## config.mk

```make
export PLATFORM = ihp-sg13g2
export DESIGN_NAME = culsans_tohost_ctrl
export DESIGN_NICKNAME = d
export VERILOG_FILES = /design/src/rtl/culsans_tohost_pkg.sv /design/src/rtl/culsans_tohost_decode.sv /design/src/rtl/culsans_tohost_ctrl.sv
export SDC_FILE = /design/constraint.sdc
export NUM_CORES = 1
export LEC_CHECK = 0
export BUFFER_PORTS_ARGS = -buffer_cell sg13g2_buf_2
export CORE_ASPECT_RATIO = 1.75
export CORE_UTILIZATION = 30
export CTS_CLUSTER_DIAMETER = 150
export DETAILED_ROUTE_END_ITERATION = 7
export PLACE_DENSITY_LB_ADDON = 0.3
export SETUP_SLACK_MARGIN = 0.5
export SYNTH_ARGS = -nofsm -noshare
export SYNTH_HDL_FRONTEND = slang
export SYNTH_SLANG_ARGS = --single-unit
```

## constraint.sdc

```tcl
create_clock -name clk_i -period 2 [get_ports clk_i]
set_input_delay 0.4 -clock clk_i [delete_from_list [all_inputs] [get_ports clk_i]]
set_output_delay 0.4 -clock clk_i [all_outputs]
set_load 0.05 [all_outputs]
```

## src/rtl/culsans_tohost_pkg.sv

```systemverilog
// Shared constants, state types and byte-merge helper for the HTIF tohost/fromhost endpoint.
package culsans_tohost_pkg;

    localparam logic [63:0] TOHOST_OFS   = 64'h0;
    localparam logic [63:0] FROMHOST_OFS = 64'h8;

    localparam logic [1:0] RESP_OKAY   = 2'b00;
    localparam logic [1:0] RESP_SLVERR = 2'b10;

    localparam logic [7:0] DEV_SYS     = 8'h00;
    localparam logic [7:0] DEV_CONSOLE = 8'h01;
    localparam logic [7:0] CMD_PUTCHAR = 8'h01;

    // fromhost acknowledge after a console putchar
    localparam logic [63:0] PUTCHAR_ACK = {DEV_CONSOLE, CMD_PUTCHAR, 47'b0, 1'b1};

    typedef enum logic [1:0] {
        W_IDLE,
        W_HAVE_AW,
        W_HAVE_W,
        W_RESP
    } wstate_e;

    typedef enum logic {
        R_IDLE,
        R_RESP
    } rstate_e;

    function automatic logic [63:0] merge_bytes(input logic [63:0] old_val,
                                                input logic [63:0] new_val,
                                                input logic [7:0]  strb);
        logic [63:0] merged;
        merged = old_val;
        for (int unsigned i = 0; i < 8; i++) begin
            if (strb[i]) merged[i*8 +: 8] = new_val[i*8 +: 8];
        end
        return merged;
    endfunction

endpackage

```

## src/rtl/culsans_tohost_decode.sv

```systemverilog
// Classifies a tohost value as an exit or console-putchar command.
module culsans_tohost_decode
    import culsans_tohost_pkg::*;
(
    input  logic [63:0] value,
    output logic        is_exit,
    output logic        is_putchar,
    output logic [7:0]  ch
);

    always_comb begin
        is_exit    = value[0] && (value[63:56] == DEV_SYS) && (value[55:48] == 8'h00);
        is_putchar = (value[63:56] == DEV_CONSOLE) && (value[55:48] == CMD_PUTCHAR);
        ch         = value[7:0];
    end

endmodule

```

## src/rtl/culsans_tohost_ctrl.sv

```systemverilog
// AXI-Lite HTIF endpoint: tohost/fromhost registers, sticky exit word and console strobe.
module culsans_tohost_ctrl
    import culsans_tohost_pkg::*;
#(
    parameter int unsigned              AddrWidth  = 64,
    parameter int unsigned              DataWidth  = 64,
    parameter logic [AddrWidth-1:0]     BaseAddr   = 64'h8000_1000,
    parameter logic [AddrWidth-1:0]     RegionMask = 64'hFFF
) (
    input  logic                   clk_i,
    input  logic                   rst,
    input  logic                   aw_valid_i,
    output logic                   aw_ready_o,
    input  logic [AddrWidth-1:0]   aw_addr_i,
    input  logic                   w_valid_i,
    output logic                   w_ready_o,
    input  logic [DataWidth-1:0]   w_data_i,
    input  logic [DataWidth/8-1:0] w_strb_i,
    output logic                   b_valid_o,
    input  logic                   b_ready_i,
    output logic [1:0]             b_resp_o,
    input  logic                   ar_valid_i,
    output logic                   ar_ready_o,
    input  logic [AddrWidth-1:0]   ar_addr_i,
    output logic                   r_valid_o,
    input  logic                   r_ready_i,
    output logic [DataWidth-1:0]   r_data_o,
    output logic [1:0]             r_resp_o,
    output logic [31:0]            exit_o,
    output logic                   char_valid_o,
    output logic [7:0]             char_o
);

    wstate_e wstate, wstate_next;
    rstate_e rstate, rstate_next;

    logic [AddrWidth-1:0] aw_addr_q;
    logic [63:0]          w_data_q;
    logic [7:0]           w_strb_q;
    logic [63:0]          tohost, fromhost;

    logic                 aw_hs, w_hs, ar_hs, commit;
    logic [AddrWidth-1:0] wr_addr, wr_ofs, rd_ofs;
    logic [63:0]          wr_data, tohost_merged;
    logic [7:0]           wr_strb;
    logic                 is_exit, is_putchar;
    logic [7:0]           put_ch;

    assign aw_ready_o = rst && (wstate == W_IDLE || wstate == W_HAVE_W);
    assign w_ready_o  = rst && (wstate == W_IDLE || wstate == W_HAVE_AW);
    assign ar_ready_o = rst && (rstate == R_IDLE);
    assign b_valid_o  = (wstate == W_RESP);
    assign r_valid_o  = (rstate == R_RESP);

    assign aw_hs = aw_valid_i && aw_ready_o;
    assign w_hs  = w_valid_i && w_ready_o;
    assign ar_hs = ar_valid_i && ar_ready_o;

    // The half that arrived earlier comes from its holding register.
    assign wr_addr = (wstate == W_HAVE_AW) ? aw_addr_q : aw_addr_i;
    assign wr_data = (wstate == W_HAVE_W)  ? w_data_q  : w_data_i;
    assign wr_strb = (wstate == W_HAVE_W)  ? w_strb_q  : w_strb_i;
    assign wr_ofs  = (wr_addr - BaseAddr) & RegionMask;
    assign rd_ofs  = (ar_addr_i - BaseAddr) & RegionMask;

    assign tohost_merged = merge_bytes(tohost, wr_data, wr_strb);

    culsans_tohost_decode u_decode (
        .value      (tohost_merged),
        .is_exit    (is_exit),
        .is_putchar (is_putchar),
        .ch         (put_ch)
    );

    always_comb begin
        wstate_next = wstate;
        commit      = 1'b0;
        case (wstate)
            W_IDLE: begin
                if (aw_hs && w_hs) begin
                    wstate_next = W_RESP;
                    commit      = 1'b1;
                end else if (aw_hs) begin
                    wstate_next = W_HAVE_AW;
                end else if (w_hs) begin
                    wstate_next = W_HAVE_W;
                end
            end
            W_HAVE_AW: if (w_hs) begin
                wstate_next = W_RESP;
                commit      = 1'b1;
            end
            W_HAVE_W: if (aw_hs) begin
                wstate_next = W_RESP;
                commit      = 1'b1;
            end
            W_RESP: if (b_ready_i) wstate_next = W_IDLE;
            default: wstate_next = W_IDLE;
        endcase
    end

    always_comb begin
        rstate_next = rstate;
        case (rstate)
            R_IDLE:  if (ar_hs) rstate_next = R_RESP;
            R_RESP:  if (r_ready_i) rstate_next = R_IDLE;
            default: rstate_next = R_IDLE;
        endcase
    end

    always_ff @(posedge clk_i or negedge rst) begin
        if (!rst) begin
            wstate       <= W_IDLE;
            aw_addr_q    <= '0;
            w_data_q     <= '0;
            w_strb_q     <= '0;
            tohost       <= '0;
            fromhost     <= '0;
            b_resp_o     <= RESP_OKAY;
            exit_o       <= '0;
            char_valid_o <= 1'b0;
            char_o       <= '0;
        end else begin
            wstate       <= wstate_next;
            char_valid_o <= 1'b0;
            if (aw_hs) aw_addr_q <= aw_addr_i;
            if (w_hs) begin
                w_data_q <= w_data_i;
                w_strb_q <= w_strb_i;
            end
            if (commit) begin
                if (wr_ofs == AddrWidth'(TOHOST_OFS)) begin
                    b_resp_o <= RESP_OKAY;
                    if (is_exit) begin
                        if (!exit_o[0]) exit_o <= tohost_merged[31:0];
                        tohost <= '0;
                    end else if (is_putchar) begin
                        char_valid_o <= 1'b1;
                        char_o       <= put_ch;
                        tohost       <= '0;
                        fromhost     <= PUTCHAR_ACK;
                    end else begin
                        tohost <= tohost_merged;
                    end
                end else if (wr_ofs == AddrWidth'(FROMHOST_OFS)) begin
                    b_resp_o <= RESP_OKAY;
                    fromhost <= merge_bytes(fromhost, wr_data, wr_strb);
                end else begin
                    b_resp_o <= RESP_SLVERR;
                end
            end
        end
    end

    // Reads sample the registers before any same-edge write commit lands.
    always_ff @(posedge clk_i or negedge rst) begin
        if (!rst) begin
            rstate   <= R_IDLE;
            r_data_o <= '0;
            r_resp_o <= RESP_OKAY;
        end else begin
            rstate <= rstate_next;
            if (ar_hs) begin
                if (rd_ofs == AddrWidth'(TOHOST_OFS)) begin
                    r_data_o <= tohost;
                    r_resp_o <= RESP_OKAY;
                end else if (rd_ofs == AddrWidth'(FROMHOST_OFS)) begin
                    r_data_o <= fromhost;
                    r_resp_o <= RESP_OKAY;
                end else begin
                    r_data_o <= '0;
                    r_resp_o <= RESP_SLVERR;
                end
            end
        end
    end

endmodule

```

==> results.sh, run 1 <==
export IMPL_final_cell_count_no_fill=1905
export IMPL_cts_htree_levels=3
export IMPL_grt_antenna_before_repair=0
export IMPL_finalClockSkew_ns=0.007334
export IMPL_detail_route_antenna_nets=0
export IMPL_timing_final_crit_period_ns=1.787
export IMPL_run_status="complete, no violations"
export IMPL_initial_core_util_pct=30.24
export IMPL_critical_path_endpoint_category="register"
export IMPL_area_growth_pct=26.88
export IMPL_route_final_wire_length_um=67410
export IMPL_cp_data_arrival_time_ns=1.94
export IMPL_num_nets_final=2106
export IMPL_number_of_register_bits_inferred_by_synthesis=322
export IMPL_num_antenna_cells=0
export IMPL_globalplace_congestion=0.5180
export IMPL_crit_required_ns=2.15
export IMPL_post_dp_cell_area_mm2=0.03106
export IMPL_clk_pin_slew_worst_paths_ns=0.03
export IMPL_clock_net_sink_count=322
export IMPL_globalRouteOverflowTotal=0
export IMPL_final_max_slew_viol_count=0
export IMPL_report_final_setup_viol=0
export IMPL_final_util_pct=38.37
export IMPL_die_y_um=438.1
export IMPL_detail_route_wl_per_cell_um=35.39
export IMPL_timing_setup_critical_path_class="register to register"
export IMPL_maximum_vdd_drop_mv=13.17
export IMPL_netlist_area_mm2=0.02786
export IMPL_grt_first_pass_wirelength_um=98040
export IMPL_worstHoldPathType="input port to register"
export IMPL_boundaryPins=321
export IMPL_synth_distinct_cells=33
export IMPL_worst_slew_margin_rel_pct=87.74
export IMPL_standard_cell_rows=106
export IMPL_cts_root_to_sink_buffers=3
export IMPL_drt_pass1_iter_count=4
export IMPL_vias=12230
export IMPL_r2r_worst_path_cells=14
export IMPL_ys_warn_count=1
export IMPL_crit_fanout=8
export IMPL_power_per_cell_area_mw_per_mm2=583.2
export IMPL_drt_initial_drc_count=620
export IMPL_cts_inserted_buffers=50
export IMPL_final_min_period_over_clock_period_pct=89.36
export IMPL_fmaxAchievable_ghz=0.5595
export IMPL_globalRouteTotalUtil_pct=7.438
export IMPL_hold_buffers=0
export IMPL_critical_path_startpoint_type="register"
export IMPL_num_tap_cells=0
export IMPL_layout_drive_gt1_share_pct=27.03
export IMPL_post_synth_inst_count=1469
export IMPL_max_cap_violations=0
export IMPL_first_global_vias=12700
export IMPL_worstSkewPairLatency_ns=0.28
export IMPL_dp_hpwl_um=52960
export IMPL_finish_instance_area_mm2=0.03535
export IMPL_tightest_slew_ns=0.3073
export IMPL_setup_reg_to_reg_worst_slack_ns=0.21
export IMPL_yosysSeqAreaShare_pct=56.63
export IMPL_chipWidth_um=265.4
export IMPL_p_leak_nw=3812
export IMPL_cts_tree="built"
export IMPL_core_area_mm2=0.09212
export IMPL_rsz_0062_raised_after_global_routing="yes"
export IMPL_avgSynthCellArea_um2=18.97
export IMPL_ctsRootBufferMaster="buf_16"
export IMPL_vias_per_cell=6.418
export IMPL_hold_viol=0
export IMPL_number_of_port_buffers=214
export IMPL_pin_count_of_the_biggest_net_entering_global_routing=9
export IMPL_hold_path_depth=2
export IMPL_place_inst=1801
export IMPL_max_fanout_violation_count=0
export IMPL_detail_route_drc_violations=0
export IMPL_dieArea_mm2=0.1163
state kept, by name, indices dropped and copies added, names as in the netlist:
name / flops
char_valid_o: 1
r_valid_o: 1
exit_o: 32
wstate: 2
r_resp_o: 1
w_data_q: 64
char_o: 8
fromhost: 64
w_strb_q: 8
r_data_o: 64
b_resp_o: 1
aw_addr_q: 12
tohost: 64
area by class of cell:
| class | instances | area [um^2] |
|---|---|---|
| inverter | 81 | 442.7 |
| sequential | 322 | 15780 |
| fill | 5681 | 56780 |
| timing repair buffer | 496 | 5607 |
| tie | 2 | 14.52 |
| clock buffer | 58 | 2631 |
| multi-input combinational | 946 | 10870 |
per-stage QoR:
stage                     setup slack (ns)  setup TNS, ns  hold WS, ns  total power [mW]
after floorplan                     0.3179              0       0.2625             12.93
after global routing               0.08148              0       0.2218             21.32
after detailed placement          -0.07342         -2.621       0.2734             13.96
after global placement            -0.03379        -0.8108       0.2710             13.89
final                               0.2128              0       0.2732             20.61
after CTS                           0.2243              0       0.2379             20.44
report_power, final:
group          switching [mW]  internal, mW  total (mW)
Clock                    2.05          4.21        6.27
Combinational            1.94          2.01        3.95
Sequential              0.394          10.0        10.4
Total                    4.39          16.2        20.6
Yosys cell counts:
master | instances | area, um^2
a21o_1 | 4 | 50.80
or3_1 | 1 | 12.70
or2_1 | 6 | 54.43
o21ai_1 | 239 | 2168
nand3b_1 | 1 | 12.70
mux2_1 | 208 | 3774
a21oi_1 | 86 | 780.2
buf_8 | 9 | 212.3
nor2b_2 | 1 | 12.70
nor2b_1 | 28 | 254.0
and3_1 | 2 | 25.40
buf_2 | 10 | 90.72
or4_1 | 5 | 72.58
nor3_2 | 2 | 32.66
nand3_1 | 11 | 99.79
nor2_2 | 1 | 10.89
buf_1 | 76 | 551.6
nor4_1 | 13 | 141.5
nand4_1 | 3 | 32.66
nor3_1 | 7 | 63.50
and2_1 | 44 | 399.2
a221oi_1 | 2 | 29.03
buf_4 | 24 | 348.4
nand2_1 | 103 | 747.5
dfrbpq_1 | 322 | 15770
a22oi_1 | 77 | 835.3
nor2_1 | 68 | 493.5
nand2_2 | 5 | 54.43
inv_1 | 81 | 440.9
a21oi_2 | 1 | 14.52
nand2b_2 | 1 | 14.52
tielo | 1 | 7.258
nand2b_1 | 27 | 244.9
cell families after synthesis:
group                  count (synthesis)  share of synthesized area (%)
buffers and inverters                200                          5.901
AO/OA/AOI/OAI                        409                          13.92
AND/OR/NAND/NOR                      329                          9.978
other                                  1                        0.02605
flip-flops                           322                          56.63
multiplexers                         208                          13.55
metal layers:
| layer | vias to the layer above | global-route usage [%] | wire (um) |
|---|---|---|---|
| Metal2 | 5757 | 19.26 | 37650 |
| Metal3 | 233 | 11.16 | 28330 |
| Metal5 | - | 0 | 3 |
| Metal4 | 2 | 0.05820 | 1436 |
| Metal1 | 6235 | - | - |
critical path, stage by stage (launching register included):
cell and delay, ns:
dfrbpq_2 0.22, buf_8 0.10, mux2_1 0.16, nor4_2 0.14, nand3_1 0.14, a22oi_1 0.17, buf_2 0.13, buf_1 0.07
buf_2 0.07, inv_2 0.03, buf_1 0.06, buf_1 0.06, o21ai_1 0.09, buf_4 0.14, o21ai_1 0.06
cell usage in the layout (no fill, tap or decap), drive strengths merged:
cell and instances:
nand4 3, or4 5, nand3b 1, a221oi 2, and2 44, a21o 4
a21oi 87, nand2b 28, tielo 2, nor4 13, o21ai 239, nand3 11
inv 81, nor3 9, or2 6, buf 554, and3 2, nor2b 29
a22oi 77, mux2 208, nor2 69, or3 1, dfrbpq 322, nand2 108
what timing repair did:
action	CTS	global route
gates resized for setup	88	94
setup endpoints to repair	200	283
pin swaps	52	50
setup buffers	16	30
path summary, 6_finish.rpt:
check                             from            to
hold / removal               r_ready_i     r_valid_o
max in group asynchronous          rst  w_data_q[59]
setup reg to reg           w_strb_q[7]     tohost[4]
setup / recovery           w_strb_q[7]     tohost[4]
hold reg to reg             exit_o[17]    exit_o[17]
min in group asynchronous          rst     wstate[1]
(Power assumes the default switching activity.)
==> run 2, diff against run 1 <==
Settings changed: BUFFER_PORTS_ARGS -buffer_cell sg13g2_buf_2 to default, DONT_BUFFER_PORTS from default to 1.
Clock period 2 ns to 2.1 ns, I/O delays scaled along.
==> run 2 against run 1 <==
Non-clock buffer count fell by 252. Largest power group unchanged. Sequential power fell by 5%. Via count fell by 7.9%.
==> results.sh, run 2 (synthesis results as in run 1) <==
export IMPL_first_global_vias=11650
export IMPL_detail_route_antenna_nets=0
export IMPL_rsz_0062_raised_after_global_routing="yes"
export IMPL_grt_first_pass_wirelength_um=96520
export IMPL_hold_viol=0
export IMPL_dr_max_layer_used="Metal4"
export IMPL_crit_fanout=8
export IMPL_hold_path_end="r_valid_o"
export IMPL_fmaxAchievable_ghz=0.4999
export IMPL_grt_antenna_before_repair=0
export IMPL_worstHoldStart="r_ready_i"
export IMPL_ctsRootBufferMaster="buf_16"
export IMPL_final_cell_count_no_fill=1653
export IMPL_boundaryPins=321
export IMPL_area_growth_pct=24.14
export IMPL_globalRouteTotalUtil_pct=7.425
export IMPL_timing_setup_critical_path_class="register to register"
export IMPL_worst_slack_ns=0.09967
export IMPL_globalplace_congestion=0.4994
export IMPL_route_final_wire_length_um=67410
export IMPL_setup_reg_to_reg_worst_slack_ns=0.1
export IMPL_clock_net_sink_count=322
export IMPL_worst_path_largest_cell_delay_ns=0.22
export IMPL_globalRouteOverflowTotal=0
export IMPL_setup_tns_final_ns=0
export IMPL_hold_path_depth=1
export IMPL_die_y_um=438.1
export IMPL_worstHoldPathType="input port to register"
export IMPL_final_max_slew_viol_count=0
export IMPL_crit_path_frequent_cell="buf_4"
export IMPL_run_status="complete, no violations"
export IMPL_initial_core_util_pct=30.24
export IMPL_number_of_port_buffers=0
export IMPL_tightest_slew_ns=0.3934
export IMPL_cts_inserted_buffers=50
export IMPL_routed_wl_metal3_um=28450
export IMPL_num_tap_cells=0
export IMPL_num_antenna_cells=0
export IMPL_num_nets_final=1854
export IMPL_worst_path_max_delay_cell="dfrbpq_1"
export IMPL_maximum_vdd_drop_mv=11.13
export IMPL_most_common_layout_cells="dfrbpq_1 (322), o21ai_1 (239), mux2_1 (208), buf_16 (108), buf_1 (85)"
export IMPL_worstReg2RegEnd="exit_o[3]"
export IMPL_cts_tree="built"
export IMPL_cts_root_to_sink_buffers=3
export IMPL_cp_top_family="buffers and inverters"
export IMPL_vias_per_cell=6.812
export IMPL_final_min_period_over_clock_period_pct=95.25
export IMPL_critical_path_endpoint_category="register"
export IMPL_max_fanout_violation_count=0
export IMPL_worst_slew_margin_rel_pct=84.31
export IMPL_max_cap_violations=0
export IMPL_regToRegStartpoint="w_strb_q[7]"
export IMPL_mostFrequentLayoutCell="dfrbpq_1"
export IMPL_chipWidth_um=265.4
export IMPL_place_inst=1536
export IMPL_timing_critical_path_buf_inv=5
export IMPL_core_area_mm2=0.09212
export IMPL_detailedPlace_worstSlack_ns=-0.5677
export IMPL_design_power_total_mw=19.36
export IMPL_r2r_worst_path_cells=11
export IMPL_routedLengthmetal2_um=37970
export IMPL_worstSkewPairLatency_ns=0.28
export IMPL_metal4_length_um=991
export IMPL_hold_buffers=0
export IMPL_vias=11260
export IMPL_clk_pin_slew_worst_paths_ns=0.03
export IMPL_finalClockSkew_ns=0.009855
export IMPL_cp_data_arrival_time_ns=2.14
export IMPL_standard_cell_rows=106
export IMPL_dieArea_mm2=0.1163
export IMPL_crit_required_ns=2.24
export IMPL_cp_cell_sequence="buf_2 -> mux2_1 -> nor4_1 -> nand3_1 -> a22oi_1 -> buf_1 -> nand4_1 -> buf_4 -> buf_4 -> buf_4 -> o21ai_1"
export IMPL_final_fill_count=5585
export IMPL_p_leak_nw=3888
export IMPL_detail_route_wl_per_cell_um=40.78
export IMPL_drt_pass1_iter_count=4
export IMPL_drt_initial_drc_count=638
export IMPL_power_per_cell_area_mw_per_mm2=559.8
export IMPL_report_final_setup_viol=0
export IMPL_detail_route_drc_violations=0
export IMPL_pin_count_of_the_biggest_net_entering_global_routing=327
export IMPL_layout_drive_gt1_share_pct=21.17
export IMPL_timing_final_crit_period_ns=2.000
export IMPL_dp_hpwl_um=49520
export IMPL_critical_path_startpoint_type="register"
export IMPL_cts_htree_levels=3
## run 2: changes by cell type in the layout (fill, tap and decap cells not counted), sizes merged
cell and change:
buf -252
## run 2: power by group
| group | switching [mW] | total (mW) | internal [mW] |
|---|---|---|---|
| Combinational | 1.69 | 3.49 | 1.80 |
| Sequential | 0.372 | 9.89 | 9.52 |
| Clock | 1.97 | 5.98 | 4.01 |
| Total | 4.03 | 19.4 | 15.3 |
## run 2: what timing repair did
item,in CTS,in global routing
gates resized for setup,196,98
setup buffers,39,20
pin swaps,136,41
setup endpoints to repair,319,325
## run 2: metrics by stage
| stage | cell area, um^2 | utilization [%] | hold slack (ns) |
|---|---|---|---|
| after floorplan | 28210 | - | 0.2625 |
| after global placement | 28950 | 31.43 | 0.2722 |
| after detailed placement | 28970 | 31.44 | 0.2812 |
| after CTS | 33690 | 36.57 | 0.1703 |
| after global routing | 34590 | 37.54 | 0.1662 |
| final | 34590 | 37.54 | 0.2167 |
## run 2: worst max path at each step
stage,end,cells past startpoint,slack [ns],from
6_report,exit_o[3],11,0.1,w_strb_q[7]
5_1_grt,exit_o[3],10,-0.28,rst
4_1_cts,exit_o[2],10,-0.03,rst
3_5_place_dp,tohost[15],10,-0.57,rst
3_3_place_gp,fromhost[10],9,-0.54,rst
2_1_floorplan,tohost[10],10,0.40,rst
## run 2: area by class of cell
type / instances / area [um^2] / area share, %
sequential: 322 / 15770 / 45.61
inverter: 81 / 440.9 / 1.275
timing repair buffer: 244 / 4792 / 13.85
tie: 2 / 14.52 / 0.04197
multi-input combinational: 946 / 10930 / 31.61
clock buffer: 58 / 2631 / 7.607
## run 2: metal layers
metal | vias to the layer above | track usage (%)
Metal3 | 150 | 11.19
Metal4 | 0 | 0.04365
Metal5 | - | 0
Metal1 | 5721 | -
Metal2 | 5390 | 19.17
==> run 3, diff against run 2 <==
Settings changed: BUFFER_PORTS_ARGS from default to -buffer_cell sg13g2_buf_2, DONT_BUFFER_PORTS 1 to default, PLACE_DENSITY_LB_ADDON 0.3 to 0.05.
==> run 3 against run 2 <==
Flip-flop and latch count unchanged. Clock-buffer cell count unchanged. Core utilization increased by 0.90 points. Clock skew decreased by 0.00076 ns. Clock power about the same. First-iteration DRC count decreased by 18%. Register-to-register slack improved by 0.23 ns. Critical endpoint is now exit_o[18]. Largest cell class unchanged. Combinational power increased by 13%.
==> results.sh, run 3 (synthesis results as in run 1) <==
export IMPL_mostFrequentLayoutCell="dfrbpq_1"
export IMPL_metal4_length_um=492
export IMPL_place_inst=1795
export IMPL_layout_drive_gt1_share_pct=26.45
export IMPL_die_y_um=438.1
export IMPL_crit_fanout=7
export IMPL_hold_buffers=0
export IMPL_num_tap_cells=0
export IMPL_pin_count_of_the_biggest_net_entering_global_routing=9
export IMPL_dp_hpwl_um=55840
export IMPL_worst_path_largest_cell_delay_ns=0.26
export IMPL_p_leak_nw=3789
export IMPL_crit_required_ns=2.25
export IMPL_timing_final_crit_period_ns=1.769
export IMPL_cts_htree_levels=3
export IMPL_boundaryPins=321
export IMPL_worst_path_max_delay_cell="or4_1"
export IMPL_tightest_slew_ns=0.3185
export IMPL_hold_path_depth=2
export IMPL_worst_slack_ns=0.3309
export IMPL_number_of_port_buffers=214
export IMPL_chipWidth_um=265.4
export IMPL_detailedPlace_worstSlack_ns=0.01731
export IMPL_hold_viol=0
export IMPL_vias_per_cell=6.369
export IMPL_timing_setup_critical_path_class="input port to register"
export IMPL_power_per_cell_area_mw_per_mm2=560.4
export IMPL_routed_wl_metal3_um=31190
export IMPL_finalClockSkew_ns=0.009098
export IMPL_report_final_setup_viol=0
export IMPL_detail_route_drc_violations=0
export IMPL_seqPwrFrac_pct=49.8
export IMPL_power_switching_mw=4.301
export IMPL_worstSkewPairLatency_ns=0.28
export IMPL_cp_data_arrival_time_ns=1.92
export IMPL_dieArea_mm2=0.1163
export IMPL_ctsRootBufferMaster="buf_16"
export IMPL_cts_root_to_sink_buffers=3
export IMPL_rsz_0062_raised_after_global_routing="yes"
export IMPL_max_fanout_violation_count=0
export IMPL_final_min_period_over_clock_period_pct=84.24
export IMPL_drt_initial_drc_count=520
export IMPL_critical_path_endpoint_category="register"
export IMPL_worst_slew_margin_rel_pct=87.30
export IMPL_detail_route_wl_per_cell_um=37.52
export IMPL_critical_path_startpoint_type="input port"
export IMPL_route_final_wire_length_um=72370
export IMPL_worstHoldPathType="input port to register"
export IMPL_drt_pass1_iter_count=4
export IMPL_switching_share_pct=21.67
export IMPL_globalRouteOverflowTotal=0
export IMPL_final_util_pct=38.44
export IMPL_cp_top_family="simple AND/OR/NAND/NOR gates"
export IMPL_detail_route_antenna_nets=0
export IMPL_multi_input_comb_area_mm2=0.01081
export IMPL_design_power_total_mw=19.85
export IMPL_fmaxAchievable_ghz=0.5653
export IMPL_cts_tree="built"
export IMPL_initial_core_util_pct=30.24
export IMPL_final_cell_count_no_fill=1929
export IMPL_final_seq_area_mm2=0.01578
export IMPL_clock_net_sink_count=322
export IMPL_routedLengthmetal2_um=40690
export IMPL_cp_cell_sequence="buf_2 -> or4_1 -> or4_1 -> a221oi_1 -> buf_8 -> nand4_1 -> buf_4 -> buf_16 -> buf_2 -> o21ai_1"
export IMPL_power_frac_comb_pct=19.9
export IMPL_num_nets_final=2129
export IMPL_critical_path_depth=10
export IMPL_setup_tns_final_ns=0
export IMPL_power_internal_mw=15.54
export IMPL_most_common_layout_cells="dfrbpq_1 (318), buf_2 (262), o21ai_1 (239), mux2_1 (201), buf_1 (179)"
export IMPL_max_cap_violations=0
export IMPL_run_status="complete, no violations"
export IMPL_vias=12290
export IMPL_cts_inserted_buffers=50
export IMPL_core_area_mm2=0.09212
export IMPL_r2r_worst_path_cells=11
export IMPL_globalplace_congestion=0.4910
export IMPL_final_fill_count=5760
export IMPL_standard_cell_rows=106
export IMPL_timing_critical_path_buf_inv=5
export IMPL_globalRouteTotalUtil_pct=7.973
export IMPL_maximum_vdd_drop_mv=11.55
export IMPL_grt_first_pass_wirelength_um=103100
export IMPL_first_global_vias=12840
export IMPL_clk_pin_slew_worst_paths_ns=0.03
export IMPL_power_clock_fraction_pct=30.3
export IMPL_area_growth_pct=27.11
export IMPL_final_max_slew_viol_count=0
export IMPL_grt_antenna_before_repair=0
==> run 3: cell types whose count changed in the layout (fill, tap and decap cells not counted), moves of 4 or more <==
| cell | previous run | this run |
|---|---|---|
| dfrbpq_2 | 0 | 4 |
| buf_1 | 85 | 179 |
| nor2_1 | 12 | 33 |
| a21oi_1 | 73 | 83 |
| buf_8 | 55 | 33 |
| nor2b_2 | 8 | 4 |
| nor2_2 | 57 | 36 |
| mux2_2 | 0 | 7 |
| buf_2 | 32 | 262 |
| dfrbpq_1 | 322 | 318 |
| mux2_1 | 208 | 201 |
| buf_16 | 108 | 78 |
| nor2b_1 | 21 | 25 |
| a21oi_2 | 14 | 4 |
==> run 3: final cells by class <==
cell class,instances,share of cell area (%)
diodes,1,0.01537
clock buffers,58,7.429
inverters,81,1.245
multi-input cells,946,30.54
flip-flops and latches,322,44.57
tie cells,2,0.04099
repair buffers,519,16.17
==> run 3: worst paths after layout <==
path / from / endpoint / slack, ns
worst max-delay path: aw_addr_i[11] / exit_o[18] / 0.33
worst min-delay path: r_ready_i / r_valid_o / 0.27
worst max register to register: wstate[0] / exit_o[18] / 0.33
worst min register to register: exit_o[19] / exit_o[19] / 0.28
max in group asynchronous: rst / r_data_o[24] / 0.65
min in group asynchronous: rst / r_data_o[5] / 0.71
==> run 3: power groups by stage <==
stage / registers [mW] / clock network [mW] / logic [mW]
final: 9.89 / 6.01 / 3.95
after global placement: 9.95 / 0 / 3.41
after CTS: 9.89 / 6.09 / 3.85
after floorplan: 9.83 / 0 / 2.47
after global routing: 9.96 / 6.32 / 4.31
after detailed placement: 9.95 / 0 / 3.41
==> run 3: per-layer routing <==
layer   up-vias  part of all wire, %  GRT usage [%]
Metal5        -               0.0069              0
Metal3      141                   43          12.24
Metal4        4                 0.68        0.04001
Metal2     5856                   56          20.32
Metal1     6284                    -              -
==> run 3: repair_timing <==
action / CTS / global route
setup buffers: 37 / 38
endpoints found under the setup margin: 221 / 218
pin swaps: 42 / 70
gates resized for setup: 83 / 105
==> run 3: metrics by stage <==
step / hold WS [ns] / area, um^2
3_3_place_gp: 0.2721 / 30830
4_1_cts: 0.2116 / 34290
5_1_grt: 0.2067 / 35410
2_1_floorplan: 0.2625 / 28210
3_5_place_dp: 0.2746 / 30830
6_report: 0.2671 / 35410
